[config.mk]
export PLATFORM = ihp-sg13g2
export DESIGN_NAME = gcd_sched_flat
export DESIGN_NICKNAME = d
export VERILOG_FILES = /design/src/rtl/gcd_sched_if.sv /design/src/rtl/gcd_sched.sv /design/src/flat_wrapper.sv
export SDC_FILE = /design/constraint.sdc
export NUM_CORES = 1
export LEC_CHECK = 0
export BUFFER_PORTS_ARGS = -buffer_cell sg13g2_buf_2
export CAP_MARGIN = 20
export CORE_MARGIN = 18
export CORE_UTILIZATION = 40
export CTS_BUF_LIST = sg13g2_buf_4 sg13g2_buf_8
export DETAILED_ROUTE_END_ITERATION = 10
export PLACE_DENSITY = 0.68
export SLEW_MARGIN = 40
export SYNTH_ARGS = -nofsm -noshare
export SYNTH_HDL_FRONTEND = slang
export SYNTH_SLANG_ARGS = --single-unit
[constraint.sdc]
create_clock -name clk -period 2.6 [get_ports clk]
set_input_delay 0.13 -clock clk [delete_from_list [all_inputs] [get_ports clk]]
set_output_delay 0.13 -clock clk [all_outputs]
set_load 0.02 [all_outputs]
[src/rtl/gcd_sched_if.sv]
// gcd_sched_if: requester and GCD-engine signal bundle.
// The master side is the requester/engine environment; the slave side is the scheduler.
interface gcd_sched_if #(
  parameter int N = 4,
  parameter int W = 32
);
  logic [N-1:0]   req_valid;
  logic [N-1:0]   req_ready;
  logic [N*W-1:0] req_a;
  logic [N*W-1:0] req_b;
  logic [N-1:0]   rsp_valid;
  logic [N-1:0]   rsp_ready;
  logic [W-1:0]   rsp_data;
  logic           rsp_err;
  logic           eng_start;
  logic [W-1:0]   eng_a;
  logic [W-1:0]   eng_b;
  logic           eng_done;
  logic [W-1:0]   eng_result;

  modport master (
    output req_valid, req_a, req_b,
    output rsp_ready, eng_done, eng_result,
    input  req_ready, rsp_valid, rsp_data,
    input  rsp_err, eng_start, eng_a, eng_b
  );

  modport slave (
    input  req_valid, req_a, req_b,
    input  rsp_ready, eng_done, eng_result,
    output req_ready, rsp_valid, rsp_data,
    output rsp_err, eng_start, eng_a, eng_b
  );
endinterface

[src/rtl/gcd_sched.sv]
// gcd_sched: round-robin arbiter sharing one GCD engine among N requesters.
// Zero operands bypass the engine; a silent engine is aborted after TMO wait cycles.
module gcd_sched #(
  parameter int N   = 4,
  parameter int W   = 32,
  parameter int TMO = 255
) (
  input logic        clk,
  input logic        rst,
  gcd_sched_if.slave bus
);
  localparam int IW = (N > 1) ? $clog2(N) : 1;
  localparam int TW = $clog2(TMO + 1);

  typedef enum logic [1:0] {
    IDLE, ISSUE, WAIT, RESP
  } state_e;

  state_e        state_q, state_d;
  logic [IW-1:0] rr_q, rr_d;
  logic [IW-1:0] g_q, g_d;
  logic [TW-1:0] tmr_q, tmr_d;
  logic [W-1:0]  a_q, a_d;
  logic [W-1:0]  b_q, b_d;
  logic [W-1:0]  data_q, data_d;
  logic          err_q, err_d;

  logic          found;
  logic [IW-1:0] pick;
  logic [N-1:0]  hi;
  logic [N-1:0]  src;
  logic [W-1:0]  ra;
  logic [W-1:0]  rb;

  // Requests at or above rr_q win; otherwise wrap to the lowest set bit.
  always_comb begin
    hi    = bus.req_valid & ~((N'(1) << rr_q) - N'(1));
    src   = (hi != '0) ? hi : bus.req_valid;
    found = |bus.req_valid;
    pick  = '0;
    for (int i = N - 1; i >= 0; i--) begin
      if (src[i]) pick = IW'(i);
    end
  end

  always_comb begin
    ra = '0;
    rb = '0;
    for (int i = 0; i < N; i++) begin
      if (pick == IW'(i)) begin
        ra = bus.req_a[i*W +: W];
        rb = bus.req_b[i*W +: W];
      end
    end
  end

  always_comb begin
    state_d = state_q;
    rr_d    = rr_q;
    g_d     = g_q;
    tmr_d   = tmr_q;
    a_d     = a_q;
    b_d     = b_q;
    data_d  = data_q;
    err_d   = err_q;
    unique case (state_q)
      IDLE: begin
        if (found) begin
          g_d = pick;
          a_d = ra;
          b_d = rb;
          if (ra == '0 || rb == '0) begin
            data_d  = (ra == '0) ? rb : ra;
            err_d   = 1'b0;
            state_d = RESP;
          end else begin
            state_d = ISSUE;
          end
        end
      end
      ISSUE: begin
        tmr_d   = '0;
        state_d = WAIT;
      end
      WAIT: begin
        tmr_d = tmr_q + 1'b1;
        if (bus.eng_done) begin
          data_d  = bus.eng_result;
          err_d   = 1'b0;
          state_d = RESP;
        end else if (tmr_q == TW'(TMO - 1)) begin
          data_d  = '0;
          err_d   = 1'b1;
          state_d = RESP;
        end
      end
      RESP: begin
        if (bus.rsp_ready[g_q]) begin
          state_d = IDLE;
          rr_d    = (g_q == IW'(N - 1)) ? '0 : g_q + 1'b1;
        end
      end
      default: state_d = IDLE;
    endcase
  end

  always_ff @(posedge clk or negedge rst) begin
    if (!rst) begin
      state_q <= IDLE;
      rr_q    <= '0;
      g_q     <= '0;
      tmr_q   <= '0;
      a_q     <= '0;
      b_q     <= '0;
      data_q  <= '0;
      err_q   <= 1'b0;
    end else begin
      state_q <= state_d;
      rr_q    <= rr_d;
      g_q     <= g_d;
      tmr_q   <= tmr_d;
      a_q     <= a_d;
      b_q     <= b_d;
      data_q  <= data_d;
      err_q   <= err_d;
    end
  end

  logic eng_act;
  assign eng_act = (state_q == ISSUE) || (state_q == WAIT);

  // Gate with rst so the grant is silent while reset is held.
  assign bus.req_ready = (rst && state_q == IDLE && found)
                       ? (N'(1) << pick) : '0;
  assign bus.rsp_valid = (state_q == RESP) ? (N'(1) << g_q) : '0;
  assign bus.rsp_data  = data_q;
  assign bus.rsp_err   = err_q;
  assign bus.eng_start = (state_q == ISSUE);
  assign bus.eng_a     = eng_act ? a_q : '0;
  assign bus.eng_b     = eng_act ? b_q : '0;
endmodule

[src/flat_wrapper.sv]
// flat-port wrapper written by rule: the top's interface ports become plain ports
module gcd_sched_flat 
#(
  parameter int N   = 4,
  parameter int W   = 32,
  parameter int TMO = 255
)
  (clk, rst, bus_req_valid, bus_req_a, bus_req_b, bus_rsp_ready, bus_eng_done, bus_eng_result, bus_req_ready, bus_rsp_valid, bus_rsp_data, bus_rsp_err, bus_eng_start, bus_eng_a, bus_eng_b);
  gcd_sched_if #(.N(N), .W(W)) bus_i ();
  input logic clk;
  input logic rst;
  input wire logic [$bits(bus_i.req_valid)-1:0] bus_req_valid;
  input wire logic [$bits(bus_i.req_a)-1:0] bus_req_a;
  input wire logic [$bits(bus_i.req_b)-1:0] bus_req_b;
  input wire logic [$bits(bus_i.rsp_ready)-1:0] bus_rsp_ready;
  input wire logic [$bits(bus_i.eng_done)-1:0] bus_eng_done;
  input wire logic [$bits(bus_i.eng_result)-1:0] bus_eng_result;
  output wire logic [$bits(bus_i.req_ready)-1:0] bus_req_ready;
  output wire logic [$bits(bus_i.rsp_valid)-1:0] bus_rsp_valid;
  output wire logic [$bits(bus_i.rsp_data)-1:0] bus_rsp_data;
  output wire logic [$bits(bus_i.rsp_err)-1:0] bus_rsp_err;
  output wire logic [$bits(bus_i.eng_start)-1:0] bus_eng_start;
  output wire logic [$bits(bus_i.eng_a)-1:0] bus_eng_a;
  output wire logic [$bits(bus_i.eng_b)-1:0] bus_eng_b;
  assign bus_i.req_valid = bus_req_valid;
  assign bus_i.req_a = bus_req_a;
  assign bus_i.req_b = bus_req_b;
  assign bus_i.rsp_ready = bus_rsp_ready;
  assign bus_i.eng_done = bus_eng_done;
  assign bus_i.eng_result = bus_eng_result;
  assign bus_req_ready = bus_i.req_ready;
  assign bus_rsp_valid = bus_i.rsp_valid;
  assign bus_rsp_data = bus_i.rsp_data;
  assign bus_rsp_err = bus_i.rsp_err;
  assign bus_eng_start = bus_i.eng_start;
  assign bus_eng_a = bus_i.eng_a;
  assign bus_eng_b = bus_i.eng_b;
  gcd_sched #(.N(N), .W(W), .TMO(TMO)) u_core (.clk(clk), .rst(rst), .bus(bus_i));
endmodule
==> reports/metrics.cfg <==
[place]
place_inst=1541
numPortBuffers=404
dp_hpwl_mm=51.0
globalplace.congestion=0.612
placed_cell_area_um2=19100

[status]
status=finished with violations
violations=fanout limit

[drt]
drt-pass1-iter-count=5
metal2_length_mm=27.2
wirelength_mm=58.0
wl_metal4_mm=3.12
wl_per_cell_um=37.0
drt_iter0_drc=820
remaining_drc_errors=0
viasPerCell=6.47
dr_total_vias=10100
wl_metal3_mm=27.5
ant_nets=0

[timing]
finClkSkew_ns=0.00636
slew_violations=0
fin_crit_sh=0.932
worst_slew_pin_slew_ns=0.484
rsz0062_at_grt=no
finalSetupViolations=0
tns_ns=0
layout_min_cycle_time_ns=2.42
hold_viol=0
max_freq_mhz=413
slew_headroom=0.807
fanout_violations=1

[layout]
final_cells=1566
diodes=0
syn_to_final_growth_pct=28.3
final_cell_mix=417 x buf_2, 140 x buf_1, 112 x o21ai_1
finalCoreUtilization=0.521
nets=1866
fin_area_um2=19600
drive_gt1_frac=0.296
layout_commonest_cell=buf_2

[synth]
seq_area_frac_synth=0.355
synth_cells=1084
synth.distinct_cells=37
syn_area_um2=15300
syn_area_per_cell_um2=14.1
synth_nets=1383
ys_ff_latch=111
synth_warnings=1

[floorplan]
start_util=0.406
rows=51
io_pins=405
n_tap_cell=0
dieArea_um2=53600
die_y_um=232
die_w_um=232
core_region_area_um2=37700

[setup_path]
cp.arrival_ns=2.54
worstSetupPathType=flip-flop to flip-flop
crit_slowest_cell=dfrbpq_1
cpLargestDelayFamily=simple AND/OR/NAND/NOR gates
reg2reg_depth=14
crit_path_cell_trace=a21o_2, buf_1, buf_2, a221oi_1, a21o_1, nor4_2, nand4_1, nor4_2, buf_1, a21oi_2, a21oi_2, buf_8, buf_8, mux2_1
rrSetupSlack_ns=0.18
cp_num_buf_inv=5
cp.required_ns=2.71
r2r-start=u_core.rr_q[1]
max_stage_delay_ns=0.29
end_kind=flip-flop
cp_max_fo=8
r2r_end=u_core.bus.rsp_data[6]
worst_setup_path_start_kind=flip-flop

[grt]
first_global_vias=10300
overflow=0
grt_max_degree=17
grt_first_pass_wirelength_mm=81.0
antenna_found_initial=0
grt_use_total=0.137

[worst_hold_path]
hold_path_class=primary input to flip-flop
hold_depth=3
worstHoldEndpoint=u_core.b_q[3]
holdCritStartpoint=bus_req_b[67]

[clocking]
clkSinkCount=111
postCtsHoldBufs=0
clk_pin_slew_ns=0.04
numCtsBuffers=17
clock_path_buffers=2
cts_max_level=4
worstSkewPairLatency_ns=0.24
cts_tree=done
cts_root_buf=buf_8

[power_and_ir_drop]
leakagePower_nw=1220
total_power_mw=9.80
ir_drop_v=0.00660
p_per_area_nw_per_um2=499

[run]
max-cap-violations=0

==> worst max-delay path by stage <==
stage	from	to	slack [ns]	depth (start not counted)
final	u_core.rr_q[1]	u_core.bus.rsp_data[6]	0.18	14
after global routing	u_core.rr_q[1]	u_core.bus.rsp_data[16]	0.01	14
after CTS	u_core.rr_q[1]	u_core.bus.rsp_data[6]	0.03	12
after detailed placement	bus_req_valid[3]	u_core.bus.rsp_data[12]	0.04	13
after global placement	bus_req_valid[3]	u_core.bus.rsp_data[18]	0.08	13
after floorplan	u_core.rr_q[1]	u_core.bus.rsp_data[10]	0.70	15
==> per-stage QoR <==
step / setup WS, ns / hold WS, ns
2_1_floorplan: 0.703 / 0.227
3_3_place_gp: 0.0752 / 0.291
3_5_place_dp: 0.0359 / 0.294
4_1_cts: 0.0335 / 0.169
5_1_grt: 0.0146 / 0.172
6_report: 0.178 / 0.187
==> flip-flops by register name (all words and copies together), names as in the netlist <==
| signal | count |
|---|---|
| u_core.g_q | 2 |
| u_core.tmr_q | 8 |
| u_core.bus.rsp_data | 32 |
| u_core.state_q | 2 |
| u_core.rr_q | 2 |
| u_core.bus.rsp_err | 1 |
| u_core.a_q | 32 |
| u_core.b_q | 32 |
==> final cells by class <==
type	count	area (µm²)
clock inverter	1	5.44
fill	2323	18000
inverter	51	287
multi-input combinational	818	8470
sequential	111	5440
timing repair buffer	568	5030
clock buffer	17	401
==> cells in the mapped netlist (all sizes together) <==
library cell  count  share of area
dfrbpq          111           0.36
nand4            14          0.010
mux4              1         0.0025
nor3             23          0.014
xor2              2         0.0019
or4               3         0.0028
and2            102          0.060
nor2             60          0.029
or3               2         0.0017
o21ai           112          0.066
mux2             62          0.074
nand3b            5         0.0041
buf             104          0.073
a22oi            38          0.027
a21o             51          0.042
nor4             30          0.024
nor2b            11         0.0065
inv              51          0.019
and4              6         0.0057
and3              2         0.0017
a21oi           102          0.062
nand2b            9         0.0060
or2               3         0.0018
nand2           110          0.053
nand3            26          0.015
a221oi           44          0.042
==> where the power goes <==
| group | switching, mW | internal [mW] |
|---|---|---|
| sequential | 0.368 | 3.45 |
| clock | 0.406 | 0.478 |
| combinational | 2.97 | 2.12 |
==> cells by family after synthesis <==
family | count (synthesis) | share of synthesized area
muxes | 63 | 0.0760
AOI/OAI and AO/OA | 347 | 0.239
and+or+nand+nor | 406 | 0.235
DFF | 111 | 0.355
xor gates and xnor gates | 2 | 0.00190
buffers and inverters | 155 | 0.0921
==> worst min-delay path, delay by kind of cell <==
| kind | cells | cell delay, ns |
|---|---|---|
| buffers and inverters | 1 | 0.06 |
| AO/OA/AOI/OAI | 2 | 0.18 |
==> timing repair <==
action,4_1_cts,5_1_grt
setup buffers,0,7
setup endpoints to repair,0,33
gates resized for setup,0,3
==> layer usage <==
metal / track usage / vias up / part of all wire
Metal2: 0.317 / 4759 / 0.47
Metal1: - / 4911 / -
Metal5: 0 / - / 0.0016
Metal4: 0.00501 / 12 / 0.054
Metal3: 0.236 / 449 / 0.47
Power figures use the tool's default switching activity.
